--- src/rtl/mips_mem_arbiter_if.sv ---
// Purpose: handshake and byte-memory bus bundle between the fetch/data requesters,
//          the mips_mem_arbiter and the shared byte-wide memory array.
// Ports:   slave modport = arbiter side (takes requests and mem_rdata, drives grants,
//          completions, read words and the byte bus); master modport = requester/memory side.
interface mips_mem_arbiter_if #(parameter int AW = 7);
    // fetch port
    logic          if_req;
    logic [31:0]   if_addr;
    logic          if_gnt;
    logic          if_done;
    logic [31:0]   if_rdata;
    // load/store port
    logic          dm_req;
    logic          dm_we;
    logic [31:0]   dm_addr;
    logic [31:0]   dm_wdata;
    logic          dm_gnt;
    logic          dm_done;
    logic [31:0]   dm_rdata;
    // byte-wide memory
    logic [AW-1:0] mem_addr;
    logic          mem_we;
    logic [7:0]    mem_wdata;
    logic [7:0]    mem_rdata;

    modport slave (
        input  if_req, if_addr, dm_req, dm_we, dm_addr, dm_wdata, mem_rdata,
        output if_gnt, if_done, if_rdata, dm_gnt, dm_done, dm_rdata,
               mem_addr, mem_we, mem_wdata
    );

    modport master (
        output if_req, if_addr, dm_req, dm_we, dm_addr, dm_wdata, mem_rdata,
        input  if_gnt, if_done, if_rdata, dm_gnt, dm_done, dm_rdata,
               mem_addr, mem_we, mem_wdata
    );
endinterface

--- src/rtl/mips_mem_arbiter.sv ---
// Purpose: shares one byte-wide memory between MIPS fetch and load/store ports; each grant
//          is a 32-bit word moved as four little-endian byte beats.
// Latency: gnt (combinational, IDLE cycle) to done is a fixed 6 cycles; one word per 7 cycles.
// Backpressure: requesters hold req until done; the losing req simply waits in IDLE.
// Ports:   clk, rst (async, active-high), bus (mips_mem_arbiter_if.slave), busy (not IDLE).
// Config:  define MEM_ARB_RR_EN for round-robin arbitration; default is fixed data-over-fetch.
module mips_mem_arbiter #(
    parameter int AW = 7
) (
    input  logic                clk,
    input  logic                rst,
    mips_mem_arbiter_if.slave   bus,
    output logic                busy
);

    typedef enum logic [1:0] {IDLE, XFER, FIN, DONE} state_t;

    state_t      state;
    logic [1:0]  beat;
    logic        owner_fetch;
    logic        we_q;
    logic [31:0] addr_q;
    logic [31:0] wdata_q;
    logic [23:0] rbuf;        // bytes 0..2 of a load; byte 3 joins straight from mem_rdata

    logic        fetch_wins;
    logic        data_wins;
    logic        any_grant;
    logic [31:0] sel_addr;
    logic        sel_store;
    logic [31:0] sel_wdata;

`ifdef MEM_ARB_RR_EN
    // Pointer holds the last granted port; reset value "fetch" lets data win first.
    logic last_data;

    always_comb fetch_wins = bus.if_req && (!bus.dm_req || last_data);

    always_ff @(posedge clk or posedge rst) begin
        if (rst)
            last_data <= 1'b0;
        else if (state == IDLE && any_grant)
            last_data <= data_wins;
    end
`else
    always_comb fetch_wins = bus.if_req && !bus.dm_req;
`endif

    assign data_wins = bus.dm_req && !fetch_wins;
    assign any_grant = fetch_wins || data_wins;

    assign sel_addr  = fetch_wins ? bus.if_addr : bus.dm_addr;
    assign sel_store = data_wins && bus.dm_we;       // fetch is always a read
    assign sel_wdata = sel_store ? bus.dm_wdata : 32'd0;

    // Grants are combinational but masked during reset so every output reads 0 there.
    assign bus.if_gnt = !rst && (state == IDLE) && fetch_wins;
    assign bus.dm_gnt = !rst && (state == IDLE) && data_wins;
    assign busy       = (state != IDLE);

    function automatic logic [7:0] byte_sel(input logic [31:0] w, input logic [1:0] k);
        case (k)
            2'd0:    byte_sel = w[7:0];
            2'd1:    byte_sel = w[15:8];
            2'd2:    byte_sel = w[23:16];
            default: byte_sel = w[31:24];
        endcase
    endfunction

    // Memory outputs are registered one step ahead: the value for beat k is loaded on the
    // edge that enters beat k, so the memory sees it for exactly that beat's cycle.
    always_ff @(posedge clk or posedge rst) begin
        if (rst) begin
            state         <= IDLE;
            beat          <= 2'd0;
            owner_fetch   <= 1'b0;
            we_q          <= 1'b0;
            addr_q        <= 32'd0;
            wdata_q       <= 32'd0;
            rbuf          <= 24'd0;
            bus.mem_addr  <= '0;
            bus.mem_we    <= 1'b0;
            bus.mem_wdata <= 8'd0;
            bus.if_done   <= 1'b0;
            bus.dm_done   <= 1'b0;
            bus.if_rdata  <= 32'd0;
            bus.dm_rdata  <= 32'd0;
        end else begin
            bus.if_done <= 1'b0;
            bus.dm_done <= 1'b0;
            case (state)
                IDLE: begin
                    if (any_grant) begin
                        owner_fetch   <= fetch_wins;
                        we_q          <= sel_store;
                        addr_q        <= sel_addr;
                        wdata_q       <= sel_wdata;
                        beat          <= 2'd0;
                        state         <= XFER;
                        bus.mem_addr  <= AW'(sel_addr);
                        bus.mem_we    <= sel_store;
                        bus.mem_wdata <= byte_sel(sel_wdata, 2'd0);
                    end
                end
                XFER: begin
                    // mem_rdata now carries the byte addressed during the previous beat.
                    case (beat)
                        2'd1:    rbuf[7:0]   <= bus.mem_rdata;
                        2'd2:    rbuf[15:8]  <= bus.mem_rdata;
                        2'd3:    rbuf[23:16] <= bus.mem_rdata;
                        default: ;
                    endcase
                    if (beat == 2'd3) begin
                        state         <= FIN;
                        bus.mem_addr  <= '0;
                        bus.mem_we    <= 1'b0;
                        bus.mem_wdata <= 8'd0;
                    end else begin
                        beat          <= beat + 2'd1;
                        // Full-width add then truncate: addresses wrap modulo 2^AW.
                        bus.mem_addr  <= AW'(addr_q + {30'd0, beat + 2'd1});
                        bus.mem_wdata <= byte_sel(wdata_q, beat + 2'd1);
                    end
                end
                FIN: begin
                    // Done and the assembled word land together, visible in the DONE cycle.
                    state <= DONE;
                    if (owner_fetch) begin
                        bus.if_done  <= 1'b1;
                        bus.if_rdata <= {bus.mem_rdata, rbuf};
                    end else begin
                        bus.dm_done <= 1'b1;
                        if (!we_q)
                            bus.dm_rdata <= {bus.mem_rdata, rbuf};
                    end
                end
                DONE: begin
                    state <= IDLE;
                end
                default: begin
                    state <= IDLE;
                end
            endcase
        end
    end

endmodule
--- src/flat_wrapper.sv ---
// flat-port wrapper written by rule: the top's interface ports become plain ports
module mips_mem_arbiter_flat 
#(
    parameter int AW = 7
)
  (clk, rst, busy, bus_if_req, bus_if_addr, bus_dm_req, bus_dm_we, bus_dm_addr, bus_dm_wdata, bus_mem_rdata, bus_if_gnt, bus_if_done, bus_if_rdata, bus_dm_gnt, bus_dm_done, bus_dm_rdata, bus_mem_addr, bus_mem_we, bus_mem_wdata);
  mips_mem_arbiter_if #(.AW(AW)) bus_i ();
  input  logic clk;
  input  logic rst;
  output logic busy;
  input wire logic [$bits(bus_i.if_req)-1:0] bus_if_req;
  input wire logic [$bits(bus_i.if_addr)-1:0] bus_if_addr;
  input wire logic [$bits(bus_i.dm_req)-1:0] bus_dm_req;
  input wire logic [$bits(bus_i.dm_we)-1:0] bus_dm_we;
  input wire logic [$bits(bus_i.dm_addr)-1:0] bus_dm_addr;
  input wire logic [$bits(bus_i.dm_wdata)-1:0] bus_dm_wdata;
  input wire logic [$bits(bus_i.mem_rdata)-1:0] bus_mem_rdata;
  output wire logic [$bits(bus_i.if_gnt)-1:0] bus_if_gnt;
  output wire logic [$bits(bus_i.if_done)-1:0] bus_if_done;
  output wire logic [$bits(bus_i.if_rdata)-1:0] bus_if_rdata;
  output wire logic [$bits(bus_i.dm_gnt)-1:0] bus_dm_gnt;
  output wire logic [$bits(bus_i.dm_done)-1:0] bus_dm_done;
  output wire logic [$bits(bus_i.dm_rdata)-1:0] bus_dm_rdata;
  output wire logic [$bits(bus_i.mem_addr)-1:0] bus_mem_addr;
  output wire logic [$bits(bus_i.mem_we)-1:0] bus_mem_we;
  output wire logic [$bits(bus_i.mem_wdata)-1:0] bus_mem_wdata;
  assign bus_i.if_req = bus_if_req;
  assign bus_i.if_addr = bus_if_addr;
  assign bus_i.dm_req = bus_dm_req;
  assign bus_i.dm_we = bus_dm_we;
  assign bus_i.dm_addr = bus_dm_addr;
  assign bus_i.dm_wdata = bus_dm_wdata;
  assign bus_i.mem_rdata = bus_mem_rdata;
  assign bus_if_gnt = bus_i.if_gnt;
  assign bus_if_done = bus_i.if_done;
  assign bus_if_rdata = bus_i.if_rdata;
  assign bus_dm_gnt = bus_i.dm_gnt;
  assign bus_dm_done = bus_i.dm_done;
  assign bus_dm_rdata = bus_i.dm_rdata;
  assign bus_mem_addr = bus_i.mem_addr;
  assign bus_mem_we = bus_i.mem_we;
  assign bus_mem_wdata = bus_i.mem_wdata;
  mips_mem_arbiter #(.AW(AW)) u_core (.clk(clk), .rst(rst), .bus(bus_i), .busy(busy));
endmodule
--- config.mk ---
export PLATFORM = ihp-sg13g2
export DESIGN_NAME = mips_mem_arbiter_flat
export DESIGN_NICKNAME = d
export VERILOG_FILES = /design/src/rtl/mips_mem_arbiter_if.sv /design/src/rtl/mips_mem_arbiter.sv /design/src/flat_wrapper.sv
export SDC_FILE = /design/constraint.sdc
export NUM_CORES = 1
export LEC_CHECK = 0
export ABC_AREA = 1
export BUFFER_PORTS_ARGS = -buffer_cell sg13g2_buf_2
export CORE_ASPECT_RATIO = 0.9
export CORE_MARGIN = 20
export CORE_UTILIZATION = 45
export CTS_BUF_LIST = sg13g2_buf_8
export DETAILED_ROUTE_END_ITERATION = 7
export HOLD_SLACK_MARGIN = 0.02
export PLACE_DENSITY = 0.72
export SYNTH_ARGS = -nofsm -noshare
export SYNTH_HDL_FRONTEND = slang
export SYNTH_SLANG_ARGS = --single-unit
--- constraint.sdc ---
create_clock -name clk -period 5 [get_ports clk]
set_input_delay 1.25 -clock clk [delete_from_list [all_inputs] [get_ports clk]]
set_output_delay 1.25 -clock clk [all_outputs]
set_load 0.1 [all_outputs]
# == Word-level counts from Yosys, hierarchy flattened ==
# Index checks and enable logic that the tools add are counted.
# op_classes
n_addsub,2
n_mul,0
div_mod_pow,0
order_cmp,0
n_eq_ne,11
shifts,0
muxes,22
bitwise,2
n_reduce_logical,24
# ops
cell,count
$mux 32,1
$pmux 8 s3,1
$mux 7,3
$mux 8,2
$pmux 8 s2,1
$pmux 7 s2,1
$reduce_and 2->1,7
$eq 2x2->1 const B,5
$reduce_and 3->1,3
$mux 2,4
$pmux 2 s4,1
$add 7x2->7,1
$eq 2x1->1 const B,3
$logic_and 1x1->1,6
$mux 1,6
$logic_not 2->1,2
$ne 2x1->1 const B,2
$pmux 2 s2,1
$reduce_bool 2->1,2
$logic_not 1->1,3
$add 2x1->2 const B,1
$ne 2x2->1 const B,1
$not 1->1,2
$pmux 1 s2,1
$logic_or 1x1->1,1
# totals
reg_bits,151
latch_bits,0
ram_bits,0
romBits,0
input_bits,109
out_inout_bits,85
elab_cells,77
mem_count,0

# == Logic depth before layout (Yosys ltp) ==
# Gate-level depths: netlist (run 1).
# logic_depth
word_depth,8
mapped_depth,9
mapped_depth_nobuf,8

# == Worst setup path before layout (run 1) ==
# OpenSTA, ideal clock, no wires.
# synth_path
path_kind,input port to output port
startpoint,input port bus_dm_req
endpoint,output port bus_dm_gnt
arrival_ns,2.222
required_ns,3.750
setup_slack_ns,1.528
cell_stages,2
n_path_buf,0
path_cell_list,inv_1 > nor3_1
# synth_between
elab_chain_cells,5
# synth_lines
item,line_no,rtl
from (decl),flat_wrapper.sv:13,input wire logic [$bits(bus_i.dm_req)-1:0] bus_dm_req;
$logic_not 1->1,mips_mem_arbiter.sv:46,always_comb fetch_wins = bus.if_req && !bus.dm_req;
$logic_and 1x1->1,mips_mem_arbiter.sv:46,
$logic_not 1->1,mips_mem_arbiter.sv:49,assign data_wins = bus.dm_req && !fetch_wins;
$logic_and 1x1->1 (*),mips_mem_arbiter.sv:49,
$logic_and 1x1->1 (*),mips_mem_arbiter.sv:58,assign bus.dm_gnt = !rst && (state == IDLE) && data_wins;
to (decl),flat_wrapper.sv:21,output wire logic [$bits(bus_i.dm_gnt)-1:0] bus_dm_gnt;
# Every way passes the cells marked *; elsewhere a longest branch is shown, timed or not.

# == Worst setup path after layout (run 1) ==
# layout_path
startpoint,input port bus_if_req
endpoint,output port bus_if_gnt
# layout_between
elab_chain_cells,2
# layout_lines
item,line_no,rtl
from (decl),flat_wrapper.sv:11,input wire logic [$bits(bus_i.if_req)-1:0] bus_if_req;
$logic_and 1x1->1,mips_mem_arbiter.sv:46,
$logic_and 1x1->1,mips_mem_arbiter.sv:57,assign bus.if_gnt = !rst && (state == IDLE) && fetch_wins;
to (decl),flat_wrapper.sv:18,output wire logic [$bits(bus_i.if_gnt)-1:0] bus_if_gnt;
# No other way between the ends.

==> metrics.yaml, run 1 <==
synth_common_cells: "143 x dfrbpq_1, 134 x nand2_1, 101 x o21ai_1, 79 x inv_1, 43 x nor2_1"
grtUsagemetal3_pct: 13.1
syn_area_mm2: 0.0111
slew_headroom_pct: 81.6
power_density_mw_per_mm2: 411
drive_above_1_share_pct: 24.2
n_fill_cell: 1296
p_leak_uw: 0.712
yosysTopAreaCell: "dfrbpq_1"
seqPwrFrac_pct: 44.3
drv_fanout: 1
setup_violations: 0
clk_pin_slew_ns: 0.02
syn_avg_cell_area_um2: 17.5
slew_violations: 0
fin_util_pct: 57.7
hold_viol: 0
clock-sinks: 143
taps: 0
p_int_uw: 3460
vias_per_cell: 5.74
hold_buffers: 0
cts_tree: "built"
finalCriticalPeriod_ns: 3.46
max_stage_delay_ns: 0.36
synth.top_cell.area_share_pct: 63.2
cp.arrival_ns: 2.21
drt-total-wl_um: 23200
cts_buffers: 49
synth_seq_cells: 143
area.sequential_mm2: 0.00701
power_switching_uw: 2170
io_buffers: 143
pwr-share-comb_pct: 36.3
drc_errors: 0
cts_max_path_buffers: 3
max_freq_mhz: 289
yosysMostFrequentCell: "dfrbpq_1"
worst_ep_required_time_ns: 3.75
crit_type: "input port to output pin"
hold_class: "flip-flop to flip-flop"
grt_pass1_vias: 5292
ant_nets: 0
ir_drop_mv: 4.56
p_total_uw: 5620
drtIter0Drc: 316
gp_congestion: 0.543
core_mm2: 0.0237
htree_levels: 5
top_usage_layer: "Metal2"
rows: 38
worst_pin_slew_ns: 0.463
crit_path_end_kind: "output pin"
die_w_um: 205
skew_ns: 0.00377
start_util_pct: 46.7
synthCells: 632
die_h_um: 189
dieArea_mm2: 0.0388
crit_fanout: 8
multi_input_area_mm2: 0.00323
ctsResizeCount: 0
ys_dominant_reg_cell: "dfrbpq_1"
grt_setup_unrepaired: "no"
grt_use_metal2_pct: 20.0
crit_chain: "buf_2 -> inv_1 -> nor2_1 -> nand2_1 -> nor2_1 -> buf_2"
clockRootBuffer: "buf_8"
cts_setup_buffers: 0
dpl-instance-area_mm2: 0.0124
synth_area_leaders: "dfrbpq_1 63%, nand2_1 8.8%, o21ai_1 8.3%"
setup-tns-final_ns: 0
grt_pass1_wl_um: 36300
synth_seq_area_share_pct: 63.2
area_growth_pct: 23.4
p_sw_share_pct: 38.5
antenna_found_initial: 0
vias: 4986
ys_warn_count: 1
syn-num-nets: 741
critPathLaunchType: "input port"
whs_ns: 0.267
worstSkewPairLatency_ns: 0.30
violations: "max-fanout violations"
post-route-period-util_pct: 69.2
grt_max_degree: 17
final_area_mm2: 0.0137
wl_per_cell_um: 26.7
power.share.clock_pct: 19.4
nets: 965
n_antenna_cell: 0
firstDrtPassIters: 4
worst_path_max_delay_cell: "nor2_1"
post-dp-hpwl_um: 18100
io_pins: 194
cap_violations: 0
grt_usage_pct: 8.07
grt.metal4_usage_pct: 0
status: "finished with violations"
synth_cell_types: 25
overflow: 0
==> sequential cells by signal (all words and copies together), names as in the netlist <==
register,cells
u_core.bus.dm_rdata,32
u_core.bus.if_rdata,32
u_core.rbuf,24
u_core.wdata_q,24
u_core.bus.mem_wdata,8
u_core.addr_q,7
u_core.bus.mem_addr,7
u_core.beat,2
u_core.state,2
u_core.bus.dm_done,1
u_core.bus.if_done,1
u_core.bus.mem_we,1
u_core.owner_fetch,1
u_core.we_q,1
==> worst max-delay path, delay by kind of cell <==
| kind | cells | cell delay (ns) |
|---|---|---|
| buf+inv | 3 | 0.34 |
| simple gates | 3 | 0.62 |
==> area by class of cell <==
class	instances	share of cell area (%)
Sequential cell	143	51.2
Multi-Input combinational cell	374	23.6
Timing Repair Buffer	205	12.8
Clock buffer	49	8.45
Inverter	83	3.38
Clock inverter	15	0.597
==> stage by stage <==
stage               instances  setup WS [ns]
global placement          805           1.58
global route              869           1.45
CTS                       869           1.52
detailed placement        805           1.52
floorplan                 632           1.10
finish                    869           1.54
==> kinds of logic after synthesis <==
family | count (synthesis) | share of synthesized area, %
AND/OR/NAND/NOR | 205 | 14.2
AO/OA/AOI/OAI | 161 | 13.6
flip-flops | 143 | 63.2
buffers and inverters | 115 | 7.68
multiplexers | 7 | 1.15
XOR/XNOR | 1 | 0.131
==> placed cells by master, fill, tap and decap left out, types with 2 or more instances in the layout <==
| master | n |
|---|---|
| nor2_1 | 43 |
| buf_2 | 143 |
| a22oi_1 | 14 |
| dfrbpq_1 | 143 |
| buf_8 | 49 |
| nor2b_1 | 2 |
| nor3_2 | 3 |
| nand2_2 | 3 |
| o21ai_1 | 101 |
| inv_1 | 94 |
| nand2_1 | 134 |
| a21oi_1 | 42 |
| nor2_2 | 5 |
| nand3_1 | 13 |
| a21oi_2 | 3 |
| buf_1 | 62 |
| mux2_1 | 7 |
| inv_2 | 3 |
==> power by group through the flow <==
stage               Clock [µW]  Sequential, µW  Combinational [µW]
floorplan                    0            3490                 628
global placement             0            2490                2020
detailed placement           0            2500                2050
CTS                       1100            2500                2060
global route              1160            2530                2180
finish                    1090            2490                2040
==> metal layers <==
metal / routed length, µm / up-vias
Metal1: - / 2608
Metal2: 12500 / 2316
Metal3: 10500 / 60
Metal4: 270 / 2
Metal5: 24 / -
==> path summary, 6_finish.rpt <==
check,startpoint,to,slack (ns),cells after the start
setup / recovery,bus_if_req,bus_if_gnt,1.54,6
hold / removal,u_core.owner_fetch$_DFFE_PP0P_,u_core.bus.dm_done$_DFF_PP0_,0.27,1
setup reg to reg,u_core.state[1]$_DFFE_PP0P_,u_core.bus.if_rdata[25]$_DFFE_PP0P_,3.41,8
hold reg to reg,u_core.owner_fetch$_DFFE_PP0P_,u_core.bus.dm_done$_DFF_PP0_,0.27,1
max in group asynchronous,rst,u_core.wdata_q[9]$_DFFE_PP0P_,2.57,7
min in group asynchronous,rst,u_core.bus.mem_addr[5]$_DFFE_PP0P_,1.23,2
(Power assumes the default switching activity.)
==> run 2: changes to the inputs <==
Settings changed: PLACE_DENSITY 0.72 to 0.75.
Clock period 5 ns to 2.87 ns, I/O delays scaled along.
==> run 2 against run 1 <==
  * The run still ends with max-fanout violations unresolved
  * Design area increased by 0.23%
  * Worst hold slack worse by 0.0096 ns
  * Via count fell by 4.1%
  * Power increased by 73%
  * Clock skew is 0.0019 ns higher
  * First-iteration DRC count is 28% lower
  * Sequential share of layout area shrank 0.12 points
  * Critical path depth unchanged
  * Final cell count increased by 0.46%
  * Largest power group unchanged
==> metrics.yaml, run 2 (synthesized netlist as in run 1, its figures left out) <==
cts_max_path_buffers: 3  # unchanged
worst_pin_slew_ns: 0.301  # -0.161 ns
crit_path_end_kind: "output pin"
firstDrtPassIters: 4  # unchanged
antenna_found_initial: 0  # unchanged
clk_pin_slew_ns: 0.02  # about the same
skew_ns: 0.00568  # +0.00190 ns
core_mm2: 0.0237  # unchanged
grt_pass1_wl_um: 34400  # -5.3%
max_freq_mhz: 496
io_pins: 194  # unchanged
area_growth_pct: 23.7
critical_path.startpoint: "bus_if_req"
overflow: 0  # unchanged
cts_setup_buffers: 0  # unchanged
cts_buffers: 49  # unchanged
die_w_um: 205  # unchanged
drive_above_1_share_pct: 24.2  # about the same
n_antenna_cell: 0  # unchanged
ant_nets: 0  # unchanged
power.share.clock_pct: 19.3  # about the same
ctsResizeCount: 0  # unchanged
hold_class: "flip-flop to flip-flop"
taps: 0  # unchanged
drt-total-wl_um: 22400  # -3.8%
cap_violations: 0  # unchanged
setup-tns-final_ns: 0  # unchanged
cts_tree: "built"
cp.arrival_ns: 1.30  # -0.91 ns
drc_errors: 0  # unchanged
p_sw_share_pct: 38.3  # -0.27 points
p_int_uw: 6020  # +74%
r2r_slack_ns: 1.35  # -2.06 ns
grt_max_degree: 17  # unchanged
power_density_mw_per_mm2: 712  # +73%
crit_chain: "buf_2 -> inv_1 -> nor2_1 -> nand2_1 -> nor2_1 -> buf_2"
clockRootBuffer: "buf_8"
hold_start: "u_core.owner_fetch$_DFFE_PP0P_"
worst_ep_required_time_ns: 2.15  # -1.60 ns
dieArea_mm2: 0.0388  # unchanged
die_h_um: 189  # unchanged
slew_headroom_pct: 88.0  # +6.4 points
htree_levels: 5  # unchanged
grt_pass1_vias: 4975  # -6.0%
pre_cts_ws_ns: 0.849  # -0.671 ns
vias_per_cell: 5.48  # -4.6%
setup_violations: 0  # unchanged
clock-sinks: 143  # unchanged
ir_drop_mv: 12.7  # +180%
pwr-share-comb_pct: 36.3  # about the same
post-dp-hpwl_um: 17400  # -4.0%
worstSkewPairLatency_ns: 0.30  # about the same
min_to: "u_core.bus.dm_done$_DFF_PP0_"
io_buffers: 143  # unchanged
top_regs: "u_core.bus.dm_rdata (32), u_core.bus.if_rdata (32)"
drtIter0Drc: 227  # -28%
r2r_end: "u_core.bus.if_rdata[16]$_DFFE_PP0P_"
power_switching_uw: 3730  # +72%
hold_depth: 1  # unchanged
worst_slack_ns: 0.855  # -0.688 ns
mostFrequentLayoutCells: "143 x buf_2, 143 x dfrbpq_1, 134 x nand2_1, 101 x o21ai_1, 93 x inv_1"
worst_path_max_delay_cell: "buf_2"
vias: 4780  # -4.1%
ff2ff_path_depth: 8  # unchanged
seqPwrFrac_pct: 44.3  # about the same
slew_violations: 0  # unchanged
status: "finished with violations"
p_leak_uw: 0.712  # about the same
wl_per_cell_um: 25.6  # -4.2%
gp_congestion: 0.537  # -1.2%
hold_buffers: 0  # unchanged
nets: 969  # +0.41%
start_util_pct: 46.7  # unchanged
crit_fanout: 2  # -6
reg2reg_from: "u_core.state[1]$_DFFE_PP0P_"
grt_setup_unrepaired: "no"
critPathLaunchType: "input port"
crit_type: "input port to output pin"
finalCriticalPeriod_ns: 2.02
hold_viol: 0  # unchanged
max_stage_delay_ns: 0.23  # -0.13 ns
violations: "max-fanout violations"
rows: 38  # unchanged
post-route-period-util_pct: 70.2
drv_fanout: 1  # unchanged
grt_usage_pct: 7.84  # -0.23 points
==> run 2: critical path, delay by kind of cell <==
| family | cells | cell delay (ns) |
|---|---|---|
| buf+inv | 3 | 0.33 |
| simple gates | 3 | 0.25 |
==> run 2: area by class of cell <==
cell class	instances	area (µm²)
clock inverters	15	81.6
repair buffers	209	1780
fillers	1276	10000
multi-input cells	374	3230
flip-flops and latches	143	7010
inverters	83	464
clock buffers	49	1160
==> run 2: power groups by stage <==
stage / Sequential (µW) / Clock (µW) / Combinational (µW)
3_3_place_gp: 4330 / 0 / 3510
6_report: 4330 / 1890 / 3540
2_1_floorplan: 6060 / 0 / 1090
3_5_place_dp: 4350 / 0 / 3560
4_1_cts: 4340 / 1910 / 3580
5_1_grt: 4400 / 2010 / 3780
==> run 2: worst max-delay path by stage <==
stage | to | slack [ns]
after global routing | bus_if_gnt | 0.81
final | bus_if_gnt | 0.85
after detailed placement | bus_if_gnt | 0.85
after global placement | bus_if_gnt | 0.84
after floorplan | bus_dm_gnt | 0.46
after CTS | bus_if_gnt | 0.84
==> run 2: metrics by stage <==
stage          hold WS (ns)  instances  util, %  instance area (µm²)  power [µW]
6_report              0.257        873     57.8                13700        9760
5_1_grt               0.275        873     57.8                13700       10200
4_1_cts               0.257        873     57.8                13700        9820
3_5_place_dp          0.254        809     52.6                12500        7920
3_3_place_gp          0.251        809     52.6                12500        7840
2_1_floorplan         0.241        632        -                11100        7150
==> run 2: routing by layer <==
| metal | track usage, % | wire [µm] | part of all wire (%) | vias to the layer above |
|---|---|---|---|---|
| Metal5 | 0 | 0 | 0 | - |
| Metal4 | 0 | 296 | 1.3 | 0 |
| Metal3 | 12.6 | 9940 | 44 | 47 |
| Metal2 | 19.5 | 12100 | 54 | 2109 |
| Metal1 | - | - | - | 2624 |
